<file path="src/rtl/pattern_game_ctrl.sv">
// pattern_game_ctrl: colour-memory game controller.
// Generates a growing random colour sequence from a 16-bit Galois LFSR.
// Presents the sequence one colour at a time, then checks player entries
// from the colour sensor and reports progress through message codes.
//
// Ports:
//   clk          system clock
//   reset        asynchronous, active-low reset
//   start        one-cycle pulse, starts a game from IDLE
//   color        player colour from sensor
//   color_valid  one-cycle strobe qualifying color
//   msg          0 SHOW, 4 READY, 5 CORRECT, 6 WRONG, 7 COMPLETE, 8 SCORE
//   show_color   colour being presented (valid when msg == 0)
//   level        current sequence length
//   score        correct entries in the current/last game
//   high_score   best final score since reset
//   buzzer       high while the WRONG message is displayed
//   busy         high in every state except IDLE
//
// Build option: define HIGH_SCORE_EN to implement the high_score register;
// without it high_score is tied to zero.
module pattern_game_ctrl #(
  parameter int unsigned COLOR_BITS  = 2,
  parameter int unsigned MAX_LEN     = 16,
  parameter int unsigned SHOW_TICKS  = 20,
  parameter int unsigned INPUT_TICKS = 50,
  parameter int unsigned TICK_DIV    = 800000,
  parameter int unsigned SCORE_BITS  = 8,
  parameter logic [15:0] LFSR_SEED   = 16'hACE1
) (
  input  logic                         clk,
  input  logic                         reset,
  input  logic                         start,
  input  logic [COLOR_BITS-1:0]        color,
  input  logic                         color_valid,
  output logic [3:0]                   msg,
  output logic [COLOR_BITS-1:0]        show_color,
  output logic [$clog2(MAX_LEN+1)-1:0] level,
  output logic [SCORE_BITS-1:0]        score,
  output logic [SCORE_BITS-1:0]        high_score,
  output logic                         buzzer,
  output logic                         busy
);

  localparam int unsigned LVL_W   = $clog2(MAX_LEN + 1);
  localparam int unsigned IDX_W   = (MAX_LEN > 1) ? $clog2(MAX_LEN) : 1;
  localparam int unsigned TICK_W  = (TICK_DIV > 1) ? $clog2(TICK_DIV) : 1;
  localparam int unsigned TMR_MAX = (SHOW_TICKS > INPUT_TICKS) ? SHOW_TICKS : INPUT_TICKS;
  localparam int unsigned TMR_W   = $clog2(TMR_MAX + 1);

  localparam logic [3:0] MSG_SHOW     = 4'd0;
  localparam logic [3:0] MSG_READY    = 4'd4;
  localparam logic [3:0] MSG_CORRECT  = 4'd5;
  localparam logic [3:0] MSG_WRONG    = 4'd6;
  localparam logic [3:0] MSG_COMPLETE = 4'd7;
  localparam logic [3:0] MSG_SCORE    = 4'd8;

  typedef enum logic [2:0] {
    S_IDLE,
    S_GEN,
    S_SHOW,
    S_WAIT_IN,
    S_CORRECT,
    S_WRONG,
    S_WIN
  } state_t;

  state_t                  state, state_d;
  logic [TICK_W-1:0]       tick_cnt;
  logic                    tick;
  logic [15:0]             lfsr, lfsr_step;
  logic [COLOR_BITS-1:0]   seq [MAX_LEN];
  logic [LVL_W-1:0]        idx, idx_d;
  logic [TMR_W-1:0]        timer, timer_d;
  logic [LVL_W-1:0]        level_d;
  logic [SCORE_BITS-1:0]   score_d;
  logic [3:0]              msg_d;
  logic [COLOR_BITS-1:0]   show_color_d;
  logic                    wr_en;
  logic [IDX_W-1:0]        wr_idx;
  logic [COLOR_BITS-1:0]   new_color;

  // Free-running game tick: one clk pulse every TICK_DIV cycles
  assign tick = (tick_cnt == TICK_W'(TICK_DIV - 1));

  always_ff @(posedge clk or negedge reset) begin
    if (!reset)    tick_cnt <= '0;
    else if (tick) tick_cnt <= '0;
    else           tick_cnt <= tick_cnt + TICK_W'(1);
  end

  // Galois LFSR x^16+x^14+x^13+x^11+1, stepped every clk
  assign lfsr_step = {1'b0, lfsr[15:1]} ^ ({16{lfsr[0]}} & 16'hB400);
  assign new_color = lfsr[COLOR_BITS-1:0];

  always_ff @(posedge clk or negedge reset) begin
    if (!reset) lfsr <= LFSR_SEED;
    else        lfsr <= lfsr_step;
  end

  // Sequence storage; entries persist across rounds, only GEN writes
  assign wr_idx = IDX_W'(level);

  always_ff @(posedge clk) begin
    if (wr_en) seq[wr_idx] <= new_color;
  end

  // FSM state and datapath registers
  always_ff @(posedge clk or negedge reset) begin
    if (!reset) begin
      state      <= S_IDLE;
      idx        <= '0;
      timer      <= '0;
      level      <= '0;
      score      <= '0;
      msg        <= MSG_SCORE;
      show_color <= '0;
      buzzer     <= 1'b0;
      busy       <= 1'b0;
    end else begin
      state      <= state_d;
      idx        <= idx_d;
      timer      <= timer_d;
      level      <= level_d;
      score      <= score_d;
      msg        <= msg_d;
      show_color <= show_color_d;
      buzzer     <= (state_d == S_WRONG);
      busy       <= (state_d != S_IDLE);
    end
  end

  // Next-state, datapath and output decode
  always_comb begin
    state_d      = state;
    idx_d        = idx;
    timer_d      = timer;
    level_d      = level;
    score_d      = score;
    wr_en        = 1'b0;
    msg_d        = msg;
    show_color_d = show_color;

    case (state)
      S_IDLE: begin
        if (start) begin
          score_d = '0;
          level_d = '0;
          state_d = S_GEN;
        end
      end

      S_GEN: begin
        wr_en   = 1'b1;
        level_d = level + LVL_W'(1);
        idx_d   = '0;
        timer_d = '0;
        state_d = S_SHOW;
      end

      S_SHOW: begin
        if (tick) begin
          if (timer == TMR_W'(SHOW_TICKS - 1)) begin
            timer_d = '0;
            if (idx + LVL_W'(1) == level) begin
              idx_d   = '0;
              state_d = S_WAIT_IN;
            end else begin
              idx_d = idx + LVL_W'(1);
            end
          end else begin
            timer_d = timer + TMR_W'(1);
          end
        end
      end

      // An entry takes priority over a timeout tick in the same cycle
      S_WAIT_IN: begin
        if (color_valid) begin
          timer_d = '0;
          if (color == seq[IDX_W'(idx)]) begin
            if (score != '1) score_d = score + SCORE_BITS'(1);
            if (idx + LVL_W'(1) == level) begin
              idx_d   = '0;
              state_d = S_CORRECT;
            end else begin
              idx_d = idx + LVL_W'(1);
            end
          end else begin
            state_d = S_WRONG;
          end
        end else if (tick) begin
          if (timer == TMR_W'(INPUT_TICKS - 1)) begin
            timer_d = '0;
            state_d = S_WRONG;
          end else begin
            timer_d = timer + TMR_W'(1);
          end
        end
      end

      S_CORRECT: begin
        if (tick) begin
          if (timer == TMR_W'(SHOW_TICKS - 1)) begin
            timer_d = '0;
            state_d = (level == LVL_W'(MAX_LEN)) ? S_WIN : S_GEN;
          end else begin
            timer_d = timer + TMR_W'(1);
          end
        end
      end

      S_WRONG, S_WIN: begin
        if (tick) begin
          if (timer == TMR_W'(SHOW_TICKS - 1)) begin
            timer_d = '0;
            state_d = S_IDLE;
          end else begin
            timer_d = timer + TMR_W'(1);
          end
        end
      end

      default: state_d = S_IDLE;
    endcase

    // Message follows the next state; GEN keeps the previous message
    case (state_d)
      S_IDLE:    msg_d = MSG_SCORE;
      S_SHOW:    msg_d = MSG_SHOW;
      S_WAIT_IN: msg_d = MSG_READY;
      S_CORRECT: msg_d = MSG_CORRECT;
      S_WRONG:   msg_d = MSG_WRONG;
      S_WIN:     msg_d = MSG_COMPLETE;
      default:   msg_d = msg;
    endcase

    // Bypass the colour being written this cycle when it is shown next
    if (state_d == S_SHOW) begin
      if (wr_en && (IDX_W'(idx_d) == wr_idx)) show_color_d = new_color;
      else                                    show_color_d = seq[IDX_W'(idx_d)];
    end
  end

`ifdef HIGH_SCORE_EN
  // Capture the final score when a game ends on WRONG or WIN
  logic hs_upd;
  assign hs_upd = ((state == S_WRONG) || (state == S_WIN)) &&
                  (state_d == S_IDLE) && (score > high_score);

  always_ff @(posedge clk or negedge reset) begin
    if (!reset)      high_score <= '0;
    else if (hs_upd) high_score <= score;
  end
`else
  assign high_score = '0;
`endif

endmodule

</file>
<file path="config.mk">
export PLATFORM = ihp-sg13g2
export DESIGN_NAME = pattern_game_ctrl
export DESIGN_NICKNAME = d
export VERILOG_FILES = /design/src/rtl/pattern_game_ctrl.sv
export SDC_FILE = /design/constraint.sdc
export NUM_CORES = 1
export LEC_CHECK = 0
export CAP_MARGIN = 20
export CORE_MARGIN = 24
export CORE_UTILIZATION = 40
export DETAILED_ROUTE_END_ITERATION = 10
export DONT_BUFFER_PORTS = 1
export PLACE_DENSITY = 0.64
export SYNTH_ARGS = -nofsm -noshare
export SYNTH_HDL_FRONTEND = slang
export SYNTH_SLANG_ARGS = --single-unit
</file>
<file path="constraint.sdc">
create_clock -name clk -period 2.2 [get_ports clk]
set_input_delay 0.33 -clock clk [delete_from_list [all_inputs] [get_ports clk]]
set_output_delay 0.33 -clock clk [all_outputs]
set_load 0.01 [all_outputs]
</file>
# Word-level counts from Yosys, hierarchy flattened
# Memories as Yosys holds them, arrays and structs flattened. A register that Yosys moved wholly into a read port is not among the register bits.
# Cells that the tools add are included.
op_classes:
  n_bitwise: 1
  eq_ne: 26
  reduce_logical: 15
  n_mux: 39
  n_addsub: 5
ops:
  columns: ["operator", "count"]
  rows:
  - ["3-bit two-way mux", 14]
  - ["8-bit two-way mux", 4]
  - ["5-bit two-way mux", 6]
  - ["6-bit two-way mux", 5]
  - ["4-bit case mux with 6 select lines", 1]
  - ["20-bit by 1-bit adder with 20-bit output, second input constant", 1]
  - ["20-bit == test, second input constant", 1]
  - ["20-bit two-way mux", 1]
  - ["3-bit == test, second input constant", 6]
  - ["3-bit case mux with 6 select lines", 1]
  - ["6-bit case mux with 3 select lines", 1]
  - ["8-bit case mux with 2 select lines", 1]
  - ["15-bit by 16-bit XOR with 16-bit output", 1]
  - ["5-bit case mux with 3 select lines", 1]
  - ["3-bit by 2-bit == test with 1-bit output, second input constant", 4]
  - ["2-bit != test, second input constant", 6]
  - ["5-bit by 1-bit adder with 5-bit output, second input constant", 2]
  - ["5-bit case mux with 2 select lines", 1]
  - ["5-bit AND reduction", 2]
  - ["3-bit nonzero test", 3]
  - ["8-bit by 1-bit adder with 8-bit output, second input constant", 1]
  - ["8-bit != test, second input constant", 1]
  - ["6-bit by 1-bit adder with 6-bit output, second input constant", 1]
  - ["6-bit by 5-bit == test with 1-bit output, second input constant", 1]
  - ["other kinds (16)", 20]
totals:
  out_inout_bits: 29
  word_cells: 98
  ff_bits: 69
  ramBits: 32
  memories: 1
mem_list:
  columns: ["memory", "depth", "width", "rd", "rd_ports_with_merged_regs", "wr", "line_no", "text"]
  rows:
  - ["seq", 16, 2, 2, 1, 1, "72", "logic [COLOR_BITS-1:0] seq [MAX_LEN];"]

# Logic depth before layout (Yosys ltp)
# Gate-level depths: netlist (run 1).
depth:
  depth_word: 8
  depth_mapped: 16
  ltp_nobuf: 11

# Worst setup path after synthesis (run 1)
# OpenSTA, ideal clock, no wires.
synth_timing:
  path_type: "reg-to-reg"
  startpoint: "register idx[2]"
  endpoint: "register show_color[0], read port of seq"
  t_arrival_ns: 2.019
  setup_slack_ns: 0.040
  setup_time_ns: 0.141
  path_stages_with_launch: 17
  t_required_ns: 2.059
  cell_sequence: "dfrbpq_1 buf_8 buf_8 mux4_1 mux4_1 xnor2_1 o21ai_1 buf_2 a221oi_1 buf_2 inv_2 a221oi_1 buf_8 mux4_1 mux2_1 a22oi_1 a221oi_1"
synth_between:
  elab_chain_len: 7
  word_cells_on_any_way: 18
  cone_classes: "1 x add/sub; 3 x eq/ne; 13 x mux; 1 x memory"
synth_lines:
  columns: ["item", "line_no", "text"]
  rows:
  - ["start: declaration", "73", "logic [LVL_W-1:0] idx, idx_d;"]
  - ["start signal: assignment", "122", "idx <= idx_d;"]
  - ["5-bit by 1-bit adder with 5-bit output", null, null]
  - ["5-bit == test", "165, 183", null]
  - ["3-bit two-way mux (on tied branches)", "183, 165", null]
  - ["3-bit two-way mux (on tied branches)", "181, 163", null]
  - ["3-bit two-way mux (on tied branches)", "179, 162", null]
  - ["3-bit case mux with 6 select lines", "144", "case (state)"]
  - ["3-bit by 2-bit == test with 1-bit output", "239", "if (state_d == S_SHOW) begin"]
  - ["end: declaration", "37", "output logic [COLOR_BITS-1:0] show_color,"]
# Parallel ways exist; a longest one is shown, timed or not. The select of a mux whose other input is x is not followed.
# A chain may end at the register's enable or synchronous reset.

# Final worst setup path (run 1)
layout_timing:
  startpoint: "register idx[0]"
  endpoint: "register show_color[1], read port of seq"
# The elaborated chain is that of the path after synthesis.

==> out/results.ini, run 1 <==
[cells_and_area]
finalNetCount = 665
multi_input_comb_area_um2 = 4290
syn_to_final_growth_pct = 13.6
design_area_um2 = 11300
drive_gt1_share_pct = 6.46
n_antenna_cell = 0
ff_latch_area_um2 = 5050
fill_cells = 1408

[sta]
worst_slack_ns = -0.108
worstMarginPinSlew_ns = 0.345
drv_fanout = 1
clock_skew_ns = 0.00556
period_needed_ns = 2.31
drv_slew = 0
finalHoldViolCount = 0
setup_viol = 2
max_freq_ghz = 0.433
rsz0062_at_grt = true
setup_tns_ns = -0.198
period_share_pct = 105
slew-limit-headroom_pct = 86.2

[global_routing]
grt-ovfl-total = 0
grt_pass1_wl_mm = 28.5
grt.total_usage_pct = 5.83
antenna_found_initial = 0
grt_pass1_vias = 4418
grt_start_max_net_pins = 72

[clock_tree]
cts_made_buffers = 17
root_buffer = buf_8
ctsHoldBuffers = 0
cts-htree-levels = 4
tritoncts = built
clock-sinks = 103
clock_path_buffers = 2
clkTransAtPathRegs_ns = 0.03
insertion_delay_ns = 0.30

[synthesis]
netlist_area_um2 = 9980
synth-main-ff-cell = dfrbpq_1
yosys_warnings = 1
synth_cells = 570
syn_area_per_cell_um2 = 17.5
ys_types = 38
synth-seq-cells = 103
seq_area_frac_synth_pct = 50.5

[route]
routedLengthmetal2_mm = 9.50
wl_metal4_um = 753
vias_per_cell = 6.43
vias = 4281
wl_metal3_mm = 7.81
ant_nets = 0
first_iter_violations = 243
wl_mm = 18.1
top_layer = Metal4
post_drt_wl_per_cell_um = 27.1
drcViolationCount = 0
drt_pass1_iterations = 4

[die]
coreArea_um2 = 24500
fp.dieW_um = 206
initial_utilization_pct = 40.8
die_area_um2 = 42400
tapCellCount = 0
chipHeight_um = 206
io_pins = 35
placementRows = 41

[setup_path]
cp_max_fo = 8
endpoint_kind = flip-flop
start_kind = flip-flop
crit_type = flip-flop to flip-flop
cp.arrival_ns = 2.49
critical_path_required_ns = 2.38

[pwr]
p_total_w = 0.00416
ir_worst_vdd_uv = 8580
p_leak_nw = 887
powerDensity_nw_per_um2 = 367

[min_path]
hold_path.class = input pin to async pin

[placement]
dp_hpwl_mm = 13.6
post_dp_cell_area_um2 = 10400
port-buffer-count = 0
gp_congestion = 0.542

[run]
drv_cap = 0

[status]
outcome = complete, but fails checks
violations = fanout limit, setup timing

cell families after synthesis:
family / after synthesis / share of synthesized area, %
compound gates: 117 / 11.6
xor+xnor: 23 / 3.34
buf+inv: 79 / 6.49
flops: 103 / 50.5
mux: 39 / 10.1
other cells: 2 / 0.145
simple gates: 207 / 17.8
routing by layer:
layer | GRT usage, % | up-vias
Metal1 | - | 2200
Metal2 | 14.2 | 1968
Metal3 | 9.30 | 113
Metal4 | 0.377 | 0
Metal5 | 0 | -
repair_timing:
item | 4_1_cts | 5_1_grt
setup buffers | 4 | 6
pin swaps | 7 | 8
setup endpoints to repair | 4 | 4
cloned | 0 | 0
gates resized for setup | 8 | 8
flip-flops by register name, summed over array words and instances (netlist names):
signal      count
busy            1
buzzer          1
idx             5
level           5
lfsr           16
msg             4
score           8
seq            32
show_color      2
state           3
tick_cnt       20
timer           6
cells in the final DEF (no fill, tap or decap), drive strengths merged:
cell	count
nand3b	4
mux2	24
a21o	7
nor3	16
xnor2	13
or2	5
nor2b	12
inv	44
nand2b	8
a221oi	9
dfrbpq	103
a21oi	26
nor2	48
tiehi	32
nor4	5
nand3	19
and4	1
buf	93
or3	2
and2	10
tielo	8
and3	5
a22oi	11
nand2	62
o21ai	64
nand4	10
mux4	15
xor2	10
layout make-up:
type / instances / area share (%)
clock buffer: 17 / 6.61
clock inverter: 9 / 0.432
inverter: 35 / 1.70
multi-input combinational: 386 / 37.9
sequential: 103 / 44.5
tie: 40 / 2.56
timing repair buffer: 76 / 6.29
cell usage after synthesis (all sizes together), types with 11 or more instances:
cell / instances / area share, %
a21oi: 26 / 2.4
mux2: 24 / 4.4
o21ai: 64 / 5.8
nand2: 62 / 4.5
dfrbpq: 103 / 51
nor2: 48 / 3.5
xnor2: 13 / 1.9
nand3: 19 / 1.7
inv: 35 / 1.9
buf: 44 / 4.6
nor3: 16 / 1.5
a22oi: 11 / 1.2
mux4: 15 / 5.7
nor2b: 12 / 1.1
per-stage QoR:
stage	hold slack, ns	std cells	utilization (%)	worst slack, ns
2_1_floorplan	0.184	608	-	0.0404
3_3_place_gp	0.185	632	42.4	-0.0932
3_5_place_dp	0.185	632	42.4	-0.198
4_1_cts	0.131	661	46.0	-0.101
5_1_grt	0.120	666	46.3	-0.236
6_report	0.136	666	46.3	-0.108
critical path: stages, from the launching register on:
cell      delay [ns]
dfrbpq_2        0.21
buf_8           0.09
mux2_1          0.17
mux4_1          0.21
mux2_1          0.14
o21ai_1         0.10
a221oi_1        0.22
inv_2           0.06
a221oi_1        0.24
buf_8           0.16
buf_16          0.08
mux4_1          0.21
mux4_1          0.19
nand2b_1        0.05
nand2_1         0.04
final timing paths:
kind	start	end	slack [ns]	depth (start not counted)
worst max register to register	idx[0]$_DFF_PN0_	show_color[1]$_DFFE_PN0P_	-0.11	14
max in group asynchronous	reset	show_color[1]$_DFFE_PN0P_	1.99	0
min in group clk	lfsr[4]$_DFF_PN0_	lfsr[3]$_DFF_PN0_	0.19	0
worst max-delay path	idx[0]$_DFF_PN0_	show_color[1]$_DFFE_PN0P_	-0.11	14
worst min register to register	lfsr[4]$_DFF_PN0_	lfsr[3]$_DFF_PN0_	0.19	0
worst min-delay path	reset	lfsr[13]$_DFF_PN1_	0.14	0
power by group:
part	internal (W)	total (W)	switching, W
sequential	0.00248	0.00248	0.00000266
combinational	0.00000449	0.0000183	0.0000138
clock	0.00110	0.00166	0.000562
Note: power is estimated with default switching activity, not from simulation.
==> run 2: changes to the inputs <==
- PLACE_DENSITY: 0.64 -> 0.62
- clock period: 2.2 -> 2.45 ns (I/O delays scaled with it)
==> out/results.ini, run 2 (synthesis results as in run 1) <==
[clock_tree]
insertion_delay_ns = 0.31  ; about the same
clock_path_buffers = 2  ; unchanged
clock-sinks = 103  ; unchanged
tritoncts = built
cts_made_buffers = 17  ; unchanged
root_buffer = buf_8
ctsHoldBuffers = 0  ; unchanged
cts-htree-levels = 4  ; unchanged
clkTransAtPathRegs_ns = 0.03  ; about the same

[route]
vias = 4155  ; -2.9%
wl_mm = 17.5  ; -2.9%
ant_nets = 0  ; unchanged
vias_per_cell = 6.60  ; +2.6%
drcViolationCount = 0  ; unchanged
wl_metal3_mm = 7.65  ; -2.1%
routedLengthmetal2_mm = 9.36  ; -1.5%
drt_pass1_iterations = 4  ; unchanged
top_layer = Metal5
post_drt_wl_per_cell_um = 27.8  ; +2.6%
wl_metal4_um = 507  ; -33%
first_iter_violations = 164  ; -33%

[cells_and_area]
finalNetCount = 629  ; -5.4%
fill_cells = 1441  ; +2.3%
top_register = seq
layout_common_cells = dfrbpq_1 (103), o21ai_1 (64), nand2_1 (61)
ff_latch_area_um2 = 5050  ; about the same
syn_to_final_growth_pct = 9.56
largest_register_ffs = 32  ; unchanged
multi_input_comb_area_um2 = 4280  ; -0.38%
n_antenna_cell = 0  ; unchanged
reg.largest.list = seq: 32 flops, tick_cnt: 20 flops, lfsr: 16 flops
layout_commonest_cell = dfrbpq_1
drive_gt1_share_pct = 4.76  ; -1.7 points

[status]
violations = fanout limit
outcome = complete, but fails checks

[global_routing]
antenna_found_initial = 0  ; unchanged
grt-ovfl-total = 0  ; unchanged
grt_pass1_wl_mm = 27.5  ; -3.7%
grt.total_usage_pct = 5.67  ; -0.16 points
grt_start_max_net_pins = 72  ; unchanged
grt_pass1_vias = 4103  ; -7.1%

[setup_path]
start_kind = flip-flop
r2r_start = idx[0]$_DFF_PN0_
cp_max_fo = 8  ; unchanged
worstSetupEndpoint = show_color[0]$_DFFE_PN0P_
endpoint_kind = flip-flop
crit_type = flip-flop to flip-flop
ff2ff_path_depth = 13  ; -1
critical_path_required_ns = 2.62  ; +0.24 ns
timing.rr.end = show_color[0]$_DFFE_PN0P_
rrSetupSlack_ns = 0.15  ; +0.26 ns
cp.arrival_ns = 2.47  ; -0.02 ns
startpoint = idx[0]$_DFF_PN0_

[sta]
drv_fanout = 1  ; unchanged
hold_slack_ns = 0.163  ; +0.0274 ns
max_freq_ghz = 0.435  ; +0.53%
worstMarginPinSlew_ns = 0.383  ; +0.0382 ns
setup_viol = 0  ; -2
worst_slack_ns = 0.154  ; +0.262 ns
period_needed_ns = 2.30  ; -0.0121 ns
clock_skew_ns = 0.0149  ; +0.00933 ns
slew-limit-headroom_pct = 84.7  ; -1.5 points
rsz0062_at_grt = true
finalHoldViolCount = 0  ; unchanged
period_share_pct = 93.7  ; -11 points
drv_slew = 0  ; unchanged

[die]
die_area_um2 = 42400  ; unchanged
initial_utilization_pct = 40.8  ; unchanged
coreArea_um2 = 24500  ; unchanged
chipHeight_um = 206  ; unchanged
tapCellCount = 0  ; unchanged
fp.dieW_um = 206  ; unchanged
io_pins = 35  ; unchanged
placementRows = 41  ; unchanged

[min_path]
hold_path.class = input pin to async pin

[placement]
gp_congestion = 0.487  ; -10%
place_ws_ns = 0.0752  ; +0.273 ns
port-buffer-count = 0  ; unchanged
dp_hpwl_mm = 13.2  ; -2.9%

[pwr]
powerDensity_nw_per_um2 = 341  ; -7.1%
p_leak_nw = 900  ; +1.5%
ir_worst_vdd_uv = 13500  ; +57%
p_total_w = 0.00373  ; -10%

[run]
drv_cap = 0  ; unchanged

run 2: area by class of cell:
cell class	instances	area share, %
clock inverters	9	0.448
clock buffers	17	6.85
multi-input cells	386	39.1
inverters	35	1.76
tie cells	40	2.65
flip-flops and latches	103	46.1
repair buffers	40	3.05
run 2: what timing repair did:
item | in CTS | in global routing
setup endpoints to repair | 0 | 4
gates resized for setup | 0 | 2
setup buffers | 0 | 6
run 2: power breakdown:
group	switching, W	internal [W]	total [W]
clock network	0.000498	0.000989	0.00149
registers	0.00000242	0.00223	0.00223
logic	0.0000120	0.00000406	0.0000162
total	0.000512	0.00322	0.00373
run 2: worst max-delay path, cell delays in order, from the launching register on:
cell      delay, ns
dfrbpq_1       0.20
buf_2          0.16
mux2_1         0.20
mux4_1         0.20
mux2_1         0.13
o21ai_1        0.15
mux2_2         0.18
nor2_2         0.05
a221oi_1       0.15
buf_4          0.18
mux4_1         0.25
mux2_1         0.12
a22oi_1        0.09
a221oi_1       0.08
run 2: how the worst min path moves through the flow:
| stage | startpoint | to | slack [ns] | cells after the start |
|---|---|---|---|---|
| after floorplan | lfsr[2]$_DFF_PN0_ | lfsr[1]$_DFF_PN0_ | 0.18 | 0 |
| after global placement | lfsr[4]$_DFF_PN0_ | lfsr[3]$_DFF_PN0_ | 0.19 | 0 |
| after detailed placement | lfsr[6]$_DFF_PN1_ | lfsr[5]$_DFF_PN1_ | 0.19 | 0 |
| after CTS | reset | lfsr[4]$_DFF_PN0_ | 0.17 | 0 |
| after global routing | reset | lfsr[14]$_DFF_PN0_ | 0.13 | 0 |
| final | reset | lfsr[14]$_DFF_PN0_ | 0.16 | 0 |
run 2: metal layers:
layer,up-vias,global-route usage [%]
Metal1,2131,-
Metal5,-,0
Metal3,95,9.00
Metal4,2,0
Metal2,1927,14.2
run 2: stage by stage:
stage / instance area [um2] / utilization (%) / cells / TNS, ns
floorplan: 10300 / - / 608 / 0
global placement: 10100 / 41.2 / 598 / 0
detailed placement: 10100 / 41.2 / 598 / 0
CTS: 10900 / 44.5 / 624 / 0
global route: 10900 / 44.7 / 630 / -0.0264
finish: 10900 / 44.7 / 630 / 0
==> run 3: changes to the inputs <==
--- a/config.mk
+++ b/config.mk
@@ -7,5 +7,5 @@
 export LEC_CHECK = 0
 export CAP_MARGIN = 20
-export CORE_MARGIN = 24
+export CORE_MARGIN = 30
 export CORE_UTILIZATION = 40
 export DETAILED_ROUTE_END_ITERATION = 10
==> constraint.sdc (replaced) <==
create_clock -name clk -period 2.45 [get_ports clk]
set_input_delay 0.245 -clock clk [delete_from_list [all_inputs] [get_ports clk]]
set_output_delay 0.245 -clock clk [all_outputs]
set_load 0.01 [all_outputs]
==> out/results.ini, run 3 (synthesis results as in run 1) <==
[status]
outcome = complete, but fails checks
violations = fanout limit

[clock_tree]
root_buffer = buf_8
clock_path_buffers = 2  ; unchanged
clock-sinks = 103  ; unchanged
insertion_delay_ns = 0.30  ; about the same
cts-htree-levels = 4  ; unchanged
ctsHoldBuffers = 0  ; unchanged
clkTransAtPathRegs_ns = 0.03  ; about the same
tritoncts = built
cts_made_buffers = 17  ; unchanged

[die]
placementRows = 41  ; unchanged
tapCellCount = 0  ; unchanged
fp.dieW_um = 218  ; +5.8%
die_area_um2 = 47500  ; +12%
initial_utilization_pct = 40.9  ; +0.12 points
coreArea_um2 = 24400  ; -0.30%
io_pins = 35  ; unchanged
chipHeight_um = 218  ; +5.8%

[global_routing]
antenna_found_initial = 0  ; unchanged
grt_pass1_vias = 4327  ; +5.5%
grt_start_max_net_pins = 72  ; unchanged
grt-ovfl-total = 0  ; unchanged
grt.total_usage_pct = 5.08  ; -0.58 points
grt_pass1_wl_mm = 28.1  ; +2.3%

[cells_and_area]
layout_commonest_cell = dfrbpq_1
largest_register_ffs = 32  ; unchanged
top_register = seq
n_antenna_cell = 0  ; unchanged
syn_to_final_growth_pct = 10.0
ff_latch_area_um2 = 5050  ; about the same
finalNonFillerCells = 636  ; +0.95%
reg.largest.list = seq: 32 flops, tick_cnt: 20 flops, lfsr: 16 flops
drive_gt1_share_pct = 5.35  ; +0.58 points
multi_input_comb_area_um2 = 4280  ; about the same
finalNetCount = 635  ; +0.95%
layout_common_cells = dfrbpq_1 (102), o21ai_1 (64), nand2_1 (61)
fill_cells = 1421  ; -1.4%

[sta]
worst_slack_ns = 0.127  ; -0.0267 ns
drv_slew = 0  ; unchanged
finalHoldViolCount = 0  ; unchanged
period_share_pct = 94.8  ; +1.1 points
drv_fanout = 1  ; unchanged
hold_slack_ns = 0.0522  ; -0.111 ns
clock_skew_ns = 0.00623  ; -0.00866 ns
setup_viol = 0  ; unchanged
slew-limit-headroom_pct = 84.3  ; -0.44 points
max_freq_ghz = 0.430  ; -1.2%
period_needed_ns = 2.32  ; +0.0267 ns
worstMarginPinSlew_ns = 0.394  ; +0.0111 ns
setup_tns_ns = 0  ; unchanged

[route]
vias = 4324  ; +4.1%
drcViolationCount = 0  ; unchanged
ant_nets = 0  ; unchanged
vias_per_cell = 6.80  ; +3.1%
post_drt_wl_per_cell_um = 28.4  ; +1.9%
drt_pass1_iterations = 4  ; unchanged
wl_mm = 18.0  ; +2.9%
first_iter_violations = 243  ; +48%

[setup_path]
cp.arrival_ns = 2.48  ; about the same
cp_max_fo = 8  ; unchanged
start_kind = flip-flop
critical_path_required_ns = 2.60  ; -0.02 ns
crit_type = flip-flop to flip-flop
endpoint_kind = flip-flop

[placement]
place_ws_ns = 0.0560  ; -0.0192 ns
dp_cells = 602  ; +0.67%
gp_congestion = 0.525  ; +7.8%
port-buffer-count = 0  ; unchanged
dp_hpwl_mm = 13.6  ; +2.4%

[pwr]
ir_worst_vdd_uv = 47800  ; +250%
p_leak_nw = 900  ; about the same
powerDensity_nw_per_um2 = 341  ; -0.15%

[run]
drv_cap = 0  ; unchanged

[min_path]
hold_path.class = input pin to async pin

[run 3: final timing paths]
kind	start	to	slack, ns	depth (start not counted)
worst max-delay path	idx[0]$_DFF_PN0_	show_color[0]$_DFFE_PN0P_	0.13	13
worst min-delay path	reset	lfsr[9]$_DFF_PN0_	0.05	0
worst max register to register	idx[0]$_DFF_PN0_	show_color[0]$_DFFE_PN0P_	0.13	13
worst min register to register	lfsr[7]$_DFF_PN1_	lfsr[6]$_DFF_PN1_	0.19	0
max in group asynchronous	reset	tick_cnt[16]$_DFF_PN0_	2.34	0
min in group clk	start	score[7]$_DFFE_PN0P_	0.17	2
[run 3: cell type report]
class,instances,share of cell area [%]
clock buffer,17,6.82
clock inverter,9,0.446
inverter,35,1.75
multi-input combinational,386,39.0
sequential,103,45.9
tie,40,2.64
timing repair buffer,46,3.44
[run 3: repair_timing]
item | 4_1_cts | 5_1_grt
setup buffers | 0 | 8
resized for setup | 0 | 6
endpoints found under the setup margin | 0 | 4
[run 3: layer usage]
| metal | vias to the layer above | global-route usage, % | wire (um) |
|---|---|---|---|
| Metal5 | - | 0 | 28 |
| Metal4 | 2 | 0.0910 | 764 |
| Metal3 | 144 | 8.36 | 7940 |
| Metal2 | 2032 | 12.3 | 9300 |
| Metal1 | 2146 | - | - |
[run 3: where the power goes]
group,total (W),internal [W],switching [W]
sequential,0.00223,0.00223,0.00000249
combinational,0.0000168,0.00000407,0.0000127
clock,0.00150,0.000988,0.000508
total,0.00374,0.00322,0.000524
[run 3: worst max-delay path, cell delays in order (launching register included)]
cell,delay (ns)
dfrbpq_1,0.18
buf_2,0.15
mux2_1,0.19
mux4_1,0.20
mux2_1,0.13
o21ai_1,0.17
mux2_2,0.20
buf_8,0.09
nor3_1,0.04
a221oi_1,0.26
inv_1,0.18
mux2_1,0.17
a22oi_1,0.07
a221oi_1,0.15
[run 3: metrics by stage]
stage / area [um2] / total power (W) / utilization (%)
4_1_cts: 10900 / 0.00376 / 44.6
3_3_place_gp: 10100 / 0.00226 / 41.4
5_1_grt: 11000 / 0.00383 / 45.0
6_report: 11000 / 0.00374 / 45.0
3_5_place_dp: 10100 / 0.00226 / 41.4
2_1_floorplan: 10300 / 0.00227 / -
